`config.mk`:
```
export PLATFORM = ihp-sg13g2
export DESIGN_NAME = syscall_print_string
export DESIGN_NICKNAME = d
export VERILOG_FILES = /design/src/rtl/syscall_print_string.sv
export SDC_FILE = /design/constraint.sdc
export NUM_CORES = 1
export LEC_CHECK = 0
export ABC_AREA = 1
export ABC_CLOCK_PERIOD_IN_PS = 2500
export BUFFER_PORTS_ARGS = -buffer_cell sg13g2_buf_2
export CAP_MARGIN = 20
export CORE_MARGIN = 30
export CORE_UTILIZATION = 49
export CTS_CLUSTER_SIZE = 5
export DETAILED_ROUTE_END_ITERATION = 7
export GPL_ROUTABILITY_DRIVEN = 0
export PLACE_DENSITY_LB_ADDON = 0.15
export SLEW_MARGIN = 25
export SYNTH_ARGS = -nofsm -noshare
export SYNTH_HDL_FRONTEND = slang
export SYNTH_SLANG_ARGS = --single-unit
```
`constraint.sdc`:
```
create_clock -name clk -period 2.5 [get_ports clk]
set_input_delay 0.125 -clock clk [delete_from_list [all_inputs] [get_ports clk]]
set_output_delay 0.125 -clock clk [all_outputs]
set_load 0.005 [all_outputs]
```
`src/rtl/syscall_print_string.sv`:
```
// rtl/syscall_print_string.sv - MIPS print_string syscall streamer (optional SYSCALL_PRINT_STATS_EN adds chars_total)
module syscall_print_string #(
  parameter int MAX_LEN = 1024,
  parameter int LEN_W   = 16
) (
  input  logic             clk,
  input  logic             reset,
  input  logic             start,
  input  logic [31:0]      str_addr,
  output logic             mem_re,
  output logic [31:0]      mem_addr,
  input  logic [31:0]      mem_rdata,
  output logic             out_valid,
  output logic [7:0]       out_char,
  input  logic             out_ready,
  output logic             busy,
  output logic             done,
  output logic             truncated,
  output logic [LEN_W-1:0] length
`ifdef SYSCALL_PRINT_STATS_EN
  ,
  output logic [31:0]      chars_total
`endif
);

  typedef enum logic [2:0] {IDLE, FETCH, WAIT, EMIT, DONE} state_t;

  state_t           state;
  logic [31:0]      ptr;
  logic [31:0]      word;
  logic [31:0]      ptr_inc;
  logic [LEN_W-1:0] length_inc;
  logic [7:0]       cur_byte;
  logic             fire;

  // Big-endian lane select: byte 0 of a word lives in its top bits.
  always_comb begin
    cur_byte = 8'h00;
    case (ptr[1:0])
      2'd0: cur_byte = word[31:24];
      2'd1: cur_byte = word[23:16];
      2'd2: cur_byte = word[15:8];
      2'd3: cur_byte = word[7:0];
      default: cur_byte = 8'h00;
    endcase
  end

  assign ptr_inc    = ptr + 32'd1;
  assign length_inc = length + LEN_W'(1);
  assign fire       = (state == EMIT) && (cur_byte != 8'h00) && out_ready;

  assign mem_re    = (state == FETCH);
  assign mem_addr  = {ptr[31:2], 2'b00};
  assign out_valid = (state == EMIT) && (cur_byte != 8'h00);
  assign out_char  = out_valid ? cur_byte : 8'h00;
  assign done      = (state == DONE);
  // Combinational so the CPU stalls in the very cycle the syscall decodes.
  assign busy      = ((state == IDLE) && start) || (state == FETCH) ||
                     (state == WAIT) || (state == EMIT);

  always_ff @(posedge clk) begin
    if (reset) begin
      state     <= IDLE;
      ptr       <= 32'd0;
      word      <= 32'd0;
      length    <= '0;
      truncated <= 1'b0;
    end else begin
      case (state)
        IDLE: begin
          if (start) begin
            ptr       <= str_addr;
            length    <= '0;
            truncated <= 1'b0;
            state     <= FETCH;
          end
        end
        FETCH: state <= WAIT;
        WAIT: begin
          word  <= mem_rdata;
          state <= EMIT;
        end
        EMIT: begin
          if (cur_byte == 8'h00) begin
            state <= DONE;
          end else if (out_ready) begin
            ptr    <= ptr_inc;
            length <= length_inc;
            if (length_inc == LEN_W'(MAX_LEN)) begin
              truncated <= 1'b1;
              state     <= DONE;
            end else if (ptr_inc[1:0] == 2'b00) begin
              state <= FETCH;
            end
          end
        end
        DONE:    state <= IDLE;
        default: state <= IDLE;
      endcase
    end
  end

`ifdef SYSCALL_PRINT_STATS_EN
  always_ff @(posedge clk) begin
    if (reset) begin
      chars_total <= 32'd0;
    end else if (fire) begin
      chars_total <= chars_total + 32'd1;
    end
  end
`endif

endmodule

```
After elaboration in Yosys (flattened, before gate mapping)
Cells that the tools add are included.
- register bits after elaboration: 84
- bits in latches: 0
- bits in writable memories: 0
- bits in read-only memories: 0
- input bits: 68
- output and inout bits: 61
- word-level logic and storage cells: 56
- memories kept: 0
- add/subtract/negate cells: 2
- $mul: 0
- div/mod/pow operators: 0
- $lt $le $gt $ge: 0
- equality and inequality tests: 14
- shift operators: 0
- multiplexer cells: 21
- bitwise gates (word level): 0
- reduce and logical (&&, ||, !) cells: 14
- operators by type and width (kind ; number):
    two-way mux 32 bit ; 3
    case mux 32 bit (2 select lines) ; 1
    two-way mux 16 bit ; 3
    adder 32 x 1 -> 32 bit (second input constant) ; 1
    case mux 16 bit (2 select lines) ; 1
    case mux 8 bit (4 select lines) ; 1
    adder 16 x 1 -> 16 bit (second input constant) ; 1
    == test 16 x 11 -> 1 bit (second input constant) ; 1
    two-way mux 3 bit ; 5
    case mux 3 bit (4 select lines) ; 1
    zero test 8 bit ; 1
    two-way mux 8 bit ; 1
    nonzero test 8 bit ; 1
    == test 3 x 2 -> 1 bit (second input constant) ; 2
    inequality test 2 bit (second input constant) ; 3
    AND reduction 5 bit ; 1
    == test 2 bit (second input constant) ; 2
    zero test 2 bit ; 2
    two-way mux 1 bit ; 4
    inequality test 4 x 1 -> 1 bit (second input constant) ; 1
    AND reduction 4 bit ; 1
    == test 3 x 1 -> 1 bit (second input constant) ; 1
    == test 3 bit (second input constant) ; 1
    zero test 3 bit ; 1
    other kinds (8) ; 11

Logic depth before layout (Yosys ltp)
Gate-level depths: netlist of run 1.
- word-level depth: 7
- mapped depth: 22
- mapped depth without buffers: 22

Least setup slack after synthesis of run 1
No wires, ideal clock.
- path type: flip-flop to flip-flop
- from: reg ptr[1]
- to: reg ptr[31]
- setup time: 126 ps
- data arrival time: 2381 ps
- required time: 2374 ps
- slack: -7 ps
- stages on the path, launching flop included: 18
- path buffers: 1
- period minus slack after synthesis: 2507 ps
- path through: dfrbpq_1 -> buf_8 -> nand2_2 -> nor3_2 -> nand4_1 -> nor3_2 -> nand4_1 -> nor3_2 -> nand4_1 -> nor3_2 -> nand4_1 -> nor3_2 -> nand3_1 -> nor3_2 -> nand2_2 -> nand2_1 -> nand3_1 -> a21oi_1
- cells in the longest elaborated chain, start to end: 5
- elaborated cells on any way between the ends: 12
- those cells by class: add/sub (1); eq/ne (4); mux (4); reduce/logical (3)
- RTL lines (what ; line ; text):
    from (decl) ; 29 ; logic [31:0] ptr;
    from (signal assigned) ; 72 ; ptr <= str_addr;
    from (signal assigned) ; 87 ; ptr <= ptr_inc;
    parallel branches: the longest is 5 deep, another holds adder 32 x 1 -> 32 bit ; - ;
Parallel ways; which one is timed is not known. The select of a mux whose other input is x is not followed.
A chain may end at the register's enable or synchronous reset.

Worst setup path after layout of run 1
- from: reg ptr[0]
- to: reg ptr[31]
The elaborated chain is that of the path after synthesis.

==> metrics.cfg, run 1 <==
[finish]
fin_nets = 911
layout-drive-gt1-share_pct = 19.3
syn_to_final_growth_pct = 33.1
regArea_um2 = 4120
final_area_um2 = 11100
antenna_cells = 0
final_util_pct = 66.4
multi_input_area_um2 = 3270
fillers = 866

[timing]
slew_violations = 0
tightest_slew_ps = 226
hold_viol_final = 0
finalSetupViolations = 0
grt_setup_unrepaired = true
fin_skew_ps = 5.61
setup_slack_ps = 21.5
max_freq_ghz = 0.403
fanout_violations = 1
period_minus_slack_ps = 2480
timing.final.crit_share_pct = 99.1
slew_headroom_pct = 91.0

[worst_setup_path]
critPathArrivalTime_ps = 2690
slowest_delay_ps = 210
critPathLaunchType = flip-flop
crit_top_cell = nor3_2
endpoint_kind = flip-flop
path_cells = nand2_2, nor3_2, nand4_1, nor3_2, nand4_1, nor3_2, nand4_1, nor3_2, nand4_1, nor3_2, nand3_1, nor3_2, nand2_2, nand2_2, nand3_1, a21oi_1
required_ps = 2710
worst-path-max-fanout = 5
criticalPathCategory = reg2reg
crit_path_top_delay_cell = nor3_2

[drt]
vias_per_cell = 5.24
wl_mm = 19.7
wirelength_metal2_mm = 10.8
drcViolationCount = 0
dr.pass1.iters = 4
drt_first_iter_violations = 200
ant_nets = 0
wl_per_cell_um = 23.1
vias = 4473
wl_metal3_mm = 8.44
route.metal4.wl_um = 514

[run_status]
violations = fanout limit
outcome = finished, violations left

[synthesis]
yosysSeqAreaShare_pct = 49.6
yosys.cell_types.count = 28
ys_warn_count = 1
syn_area_um2 = 8300
synth.avg_cell_area_um2 = 14.3
ys_ff_latch = 84
netlist_instances = 582

[place]
io_buffers = 126
dp_hpwl_mm = 16.0
placedInstanceArea_um2 = 9940
pre_cts_ws_ps = 0.585

[power]
p_leak_nw = 410
p_total_mw = 3.60
peakVddDrop_mv = 6.89
p_per_area_nw_per_um2 = 326

[floorplanning]
start_util_pct = 49.9
nWellTaps = 0
core_area_um2 = 16700
die_w_um = 190
io_pins = 129
fp.dieArea_um2 = 36200
fp.dieH_um = 190
rows = 34

[clock_network]
cts.sinks = 84
clk_pin_slew_worst_paths_ps = 40
cts_tree = built
root_buffer = buf_4
cts_htree_levels = 4
cts.path.max_buffers = 2
numCtsBuffers = 17
insertion_delay_ps = 340

[global_routing]
overflow = 0
grt_pass1_vias = 4516
grt_usage_pct = 7.16
antenna_found_initial = 0
grt_pass1_wl_mm = 29.5
grt_max_degree = 17

[job]
maxCapViolCount = 0

[hold_path]
hold_path_class = in2reg

==> cells by family after synthesis <==
family / after synthesis / share of synthesized area [%]
flip-flops: 84 / 49.6
AO/OA/AOI/OAI: 160 / 18.9
AND/OR/NAND/NOR: 185 / 19.3
XOR/XNOR: 6 / 1.05
other: 2 / 0.175
buffers and inverters: 145 / 11.0
==> sequential cells by signal (all words and copies together), names as in the netlist <==
signal	flops
length	16
state	3
truncated	1
word	32
ptr	32
==> routing by layer <==
metal   GRT usage (%)  vias to the layer above  share of wire, %
Metal1              -                     2445                 -
Metal2           18.1                     1930                55
Metal3           11.3                       98                43
Metal4              0                        0               2.6
Metal5              0                        -                 0
==> cells in the final DEF (no fill, tap or decap), types with 2 or more instances in the layout <==
master / n
and2_1: 11
dlygate4sd3_1: 32
nand4_1: 9
dfrbpq_1: 80
o21ai_1: 38
inv_1: 93
tiehi: 84
a21oi_1: 68
a221oi_1: 5
nand3b_1: 2
xnor2_1: 3
buf_2: 128
nand2b_1: 11
xor2_1: 3
nor2_1: 49
or2_1: 3
nor2_2: 2
buf_8: 16
dfrbpq_2: 4
a22oi_1: 48
nand2_1: 32
tielo: 2
nor3_1: 15
nor3_2: 6
inv_2: 3
nand3_1: 32
buf_1: 59
nand2_2: 5
nor2b_1: 6
==> per-stage QoR <==
step,hold WS [ps],TNS [ps],instances
2_1_floorplan,263,-7.08,666
3_3_place_gp,277,0,777
3_5_place_dp,280,0,777
4_1_cts,2.05,0,826
5_1_grt,3.19,-860,853
6_report,14.2,0,853
==> cells in the mapped netlist <==
| cell type | count | share of area, % |
|---|---|---|
| a21o_1 | 1 | 0.15 |
| a21oi_1 | 68 | 7.4 |
| a221oi_1 | 5 | 0.87 |
| a22oi_1 | 48 | 6.3 |
| and2_1 | 11 | 1.2 |
| and3_1 | 1 | 0.15 |
| buf_1 | 60 | 5.2 |
| buf_8 | 1 | 0.28 |
| dfrbpq_1 | 84 | 50 |
| inv_1 | 84 | 5.5 |
| nand2_1 | 35 | 3.1 |
| nand2_2 | 2 | 0.26 |
| nand2b_1 | 11 | 1.2 |
| nand3_1 | 32 | 3.5 |
| nand3b_1 | 2 | 0.31 |
| nand4_1 | 9 | 1.2 |
| nor2_1 | 50 | 4.4 |
| nor2_2 | 1 | 0.13 |
| nor2b_1 | 6 | 0.66 |
| nor3_1 | 15 | 1.6 |
| nor3_2 | 6 | 1.2 |
| nor4_1 | 1 | 0.13 |
| o21ai_1 | 38 | 4.2 |
| or2_1 | 3 | 0.33 |
| tiehi | 1 | 0.087 |
| tielo | 1 | 0.087 |
| xnor2_1 | 3 | 0.52 |
| xor2_1 | 3 | 0.52 |
==> layout make-up <==
class / instances / area share [%]
tie cells: 86 / 5.65
clock inverters: 12 / 0.591
clock buffers: 17 / 3.55
flip-flops and latches: 84 / 37.3
inverters: 84 / 4.19
multi-input cells: 351 / 29.6
repair buffers: 219 / 19.1
==> power breakdown <==
| part | switching, mW | internal [mW] |
|---|---|---|
| clock | 0.360 | 0.497 |
| combinational | 0.355 | 0.253 |
| sequential | 0.0769 | 2.06 |
==> what timing repair did <==
item | 4_1_cts | 5_1_grt
gates resized for setup | 0 | 11
endpoints found under the hold margin | 23 | 13
hold buffers | 19 | 13
cloned | 0 | 0
pin swaps | 1 | 15
setup buffers | 1 | 14
setup endpoints to repair | 1 | 7
==> worst paths after layout <==
check | startpoint | end | slack, ps | cells after the start
worst max-delay path | ptr[0] | ptr[31] | 20 | 16
worst min-delay path | str_addr[2] | ptr[2] | 10 | 3
worst max register to register | ptr[0] | ptr[31] | 20 | 16
worst min register to register | word[19] | word[19] | 290 | 2
==> critical path: cells and delay by family, from the launching register on <==
| kind | cells | cell delay, ps |
|---|---|---|
| AOI/OAI and AO/OA | 1 | 90 |
| DFF | 1 | 190 |
| and+or+nand+nor | 15 | 2080 |
Power figures use the tool's default switching activity.
==> run 2, diff against run 1 <==
ABC_CLOCK_PERIOD_IN_PS = 2350   (was 2500)
CORE_UTILIZATION = 50   (was 49)
RECOVER_POWER = 100   (was unset)
clock period = 2.35 ns   (was 2.5 ns; I/O delays follow)
==> run 2 against run 1 <==
  * The run still ends with fanout limit unresolved
  * Die area down 1.4%
  * First-iteration DRC count down 4.0%
  * Design area up 2.3%
  * Clock power up 6.4%
  * Critical endpoint is now ptr[29]
  * Largest power group unchanged
==> metrics.cfg, run 2 (synthesis results as in run 1) <==
[global_routing]
antenna_found_initial = 0  ; unchanged
grt_max_degree = 17  ; unchanged
grt_usage_pct = 7.62  ; was 7.16%
grt_busiest_layer = Metal2  ; unchanged
metal3_usage_pct = 11.8  ; was 11.3%
grt_use_metal4_pct = 0.370  ; was 0%
use_metal2_pct = 19.1  ; was 18.1%
grt_pass1_vias = 4624  ; was 4516
overflow = 0  ; unchanged
grt_pass1_wl_mm = 30.9  ; was 29.5 mm

[floorplanning]
fp.dieH_um = 189  ; was 190 um
fp.dieArea_um2 = 35700  ; was 36200 um2
die_w_um = 189  ; was 190 um
nWellTaps = 0  ; unchanged
io_pins = 129  ; unchanged
core_area_um2 = 16500  ; was 16700 um2
rows = 34  ; unchanged
start_util_pct = 50.4  ; was 49.9%

[finish]
fin_nets = 929  ; was 911
fillers = 861  ; was 866
layout-drive-gt1-share_pct = 15.2  ; was 19.3%
syn_to_final_growth_pct = 36.2  ; was 33.1%
regArea_um2 = 4120  ; about the same
instances_no_fill = 871  ; was 853
final_cell_mix = 94 x buf_1, 93 x inv_1, 91 x buf_2  ; was 128 x buf_2, 93 x inv_1, 84 x tiehi
antenna_cells = 0  ; unchanged
final_common_cell = buf_1  ; was buf_2
multi_input_area_um2 = 3280  ; was 3270 um2
final_area_um2 = 11300  ; was 11100 um2
reg_top3 = ptr: 32 flops, word: 32 flops, length: 16 flops  ; unchanged

[run_status]
violations = fanout limit  ; unchanged
outcome = finished, violations left  ; unchanged

[timing]
fanout_violations = 1  ; unchanged
slew_headroom_pct = 91.7  ; was 91.0%
timing.final.crit_share_pct = 97.7  ; was 99.1%
finalSetupViolations = 0  ; unchanged
final.setup.tns_ps = 0  ; unchanged
grt_setup_unrepaired = true  ; unchanged
fin_skew_ps = 6.20  ; was 5.61 ps
tightest_slew_ps = 208  ; was 226 ps
period_minus_slack_ps = 2300  ; was 2480 ps
slew_violations = 0  ; unchanged
hold_viol_final = 0  ; unchanged
max_freq_ghz = 0.435  ; was 0.403 GHz
setup_slack_ps = 53.5  ; was 21.5 ps

[worst_setup_path]
rr_worst_depth = 18  ; was 16
critPathLaunchType = flip-flop  ; unchanged
worst-path-max-fanout = 3  ; was 5
endpoint_kind = flip-flop  ; unchanged
crit_path_start = ptr[0]  ; unchanged
criticalPathCategory = reg2reg  ; unchanged
path_buf_inv = 2  ; was 0
crit_top_cell = nor3_2  ; unchanged
reg2reg_from = ptr[0]  ; unchanged
r2r_slack_ps = 50  ; was 20 ps
reg2reg_to = ptr[29]  ; was ptr[31]
slowest_delay_ps = 210  ; about the same
path_cells = nand2_2, nor3_2, nand4_1, nor3_2, nand4_1, nor3_2, nand4_1, nor3_2, nand4_1, nor3_2, nand3_1, buf_4, buf_1, nor2_2, nand3_1, nand2b_1, nand2_1, a21oi_1  ; was nand2_2, nor3_2, nand4_1, nor3_2, nand4_1, nor3_2, nand4_1, nor3_2, nand4_1, nor3_2, nand3_1, nor3_2, nand2_2, nand2_2, nand3_1, a21oi_1
required_ps = 2560  ; was 2710 ps
critPathTopFamily = simple AND/OR/NAND/NOR gates  ; unchanged
crit_path_top_delay_cell = dfrbpq_1  ; was nor3_2
critPathArrivalTime_ps = 2510  ; was 2690 ps

[clock_network]
cts.path.max_buffers = 2  ; unchanged
insertion_delay_ps = 340  ; about the same
cts_tree = built  ; unchanged
cts_htree_levels = 4  ; unchanged
root_buffer = buf_4  ; unchanged
clk_pin_slew_worst_paths_ps = 30  ; was 40 ps
numCtsBuffers = 17  ; unchanged
cts.sinks = 84  ; unchanged

[place]
io_buffers = 126  ; unchanged
pre_cts_ws_ps = 0.833  ; was 0.585 ps
placed_cells = 781  ; was 777
placedInstanceArea_um2 = 9990  ; was 9940 um2
dp_hpwl_mm = 16.1  ; was 16.0 mm

[hold_path]
hold_path_class = in2reg  ; unchanged
hold_depth = 3  ; unchanged
whs_endpoint = word[10]  ; was ptr[2]
hp-start = mem_rdata[10]  ; was str_addr[2]

[drt]
drt_first_iter_violations = 192  ; was 200
dr.pass1.iters = 4  ; unchanged
wl_per_cell_um = 23.6  ; was 23.1 um
wl_metal3_mm = 8.86  ; was 8.44 mm
ant_nets = 0  ; unchanged
wl_mm = 20.5  ; was 19.7 mm
vias_per_cell = 5.34  ; was 5.24
wirelength_metal2_mm = 10.8  ; about the same
drcViolationCount = 0  ; unchanged
route.metal4.wl_um = 912  ; was 514 um
vias = 4649  ; was 4473

[power]
p_leak_nw = 383  ; was 410 nW
p_per_area_nw_per_um2 = 340  ; was 326 nW/um2
peakVddDrop_mv = 4.07  ; was 6.89 mV

[job]
maxCapViolCount = 0  ; unchanged

-- run 2: changes by cell type in the layout (fill, tap and decap cells not counted) --
cell           delta
nor2_2            +2
buf_2            -37
nor2b_2           +1
dfrbpq_2          -1
nor2b_1           -1
buf_1            +35
dfrbpq_1          +1
nor2_1            -2
dlygate4sd3_1    +18
buf_8             +1
buf_4             +1
-- run 2: through the flow --
stage	utilization [%]	power [mW]	hold WS (ps)
2_1_floorplan	-	2.67	256
3_3_place_gp	60.6	2.88	278
3_5_place_dp	60.6	2.90	282
4_1_cts	67.7	3.86	0.460
5_1_grt	68.7	4.02	5.42
6_report	68.7	3.84	16.8
-- run 2: worst min-delay path, stage by stage --
cell	delay (ps)
buf_2	50
o21ai_1	70
a21oi_1	50
-- run 2: worst max-delay path by stage --
stage	cells after the start	slack (ps)	end
detailed placement	15	0.8	ptr[30]
global route	17	-150	ptr[31]
floorplan	17	-160	ptr[31]
global placement	16	90	ptr[31]
CTS	16	10	ptr[30]
finish	18	50	ptr[29]
-- run 2: final cells by class --
class / count / area share (%)
clock buffer: 17 / 3.46
clock inverter: 12 / 0.577
inverter: 84 / 4.09
multi-input combinational: 351 / 29.0
sequential: 84 / 36.4
tie: 86 / 5.52
timing repair buffer: 237 / 20.9
-- run 2: metal layers --
layer,vias to the layer above,share of wire (%)
Metal5,-,0
Metal1,2480,-
Metal4,0,4.4
Metal2,2046,52
Metal3,123,43
-- run 2: what timing repair did --
| action | CTS | global route |
|---|---|---|
| hold endpoints to repair | 42 | 8 |
| hold buffers | 42 | 8 |
| setup buffers | 3 | 8 |
| endpoints found under the setup margin | 2 | 13 |
| gates resized for setup | 0 | 13 |
| pin swaps | 2 | 4 |
-- run 2: power by group --
| group | switching [mW] | total (mW) | internal (mW) |
|---|---|---|---|
| combinational | 0.379 | 0.655 | 0.276 |
| sequential | 0.0866 | 2.27 | 2.19 |
| clock | 0.383 | 0.912 | 0.529 |
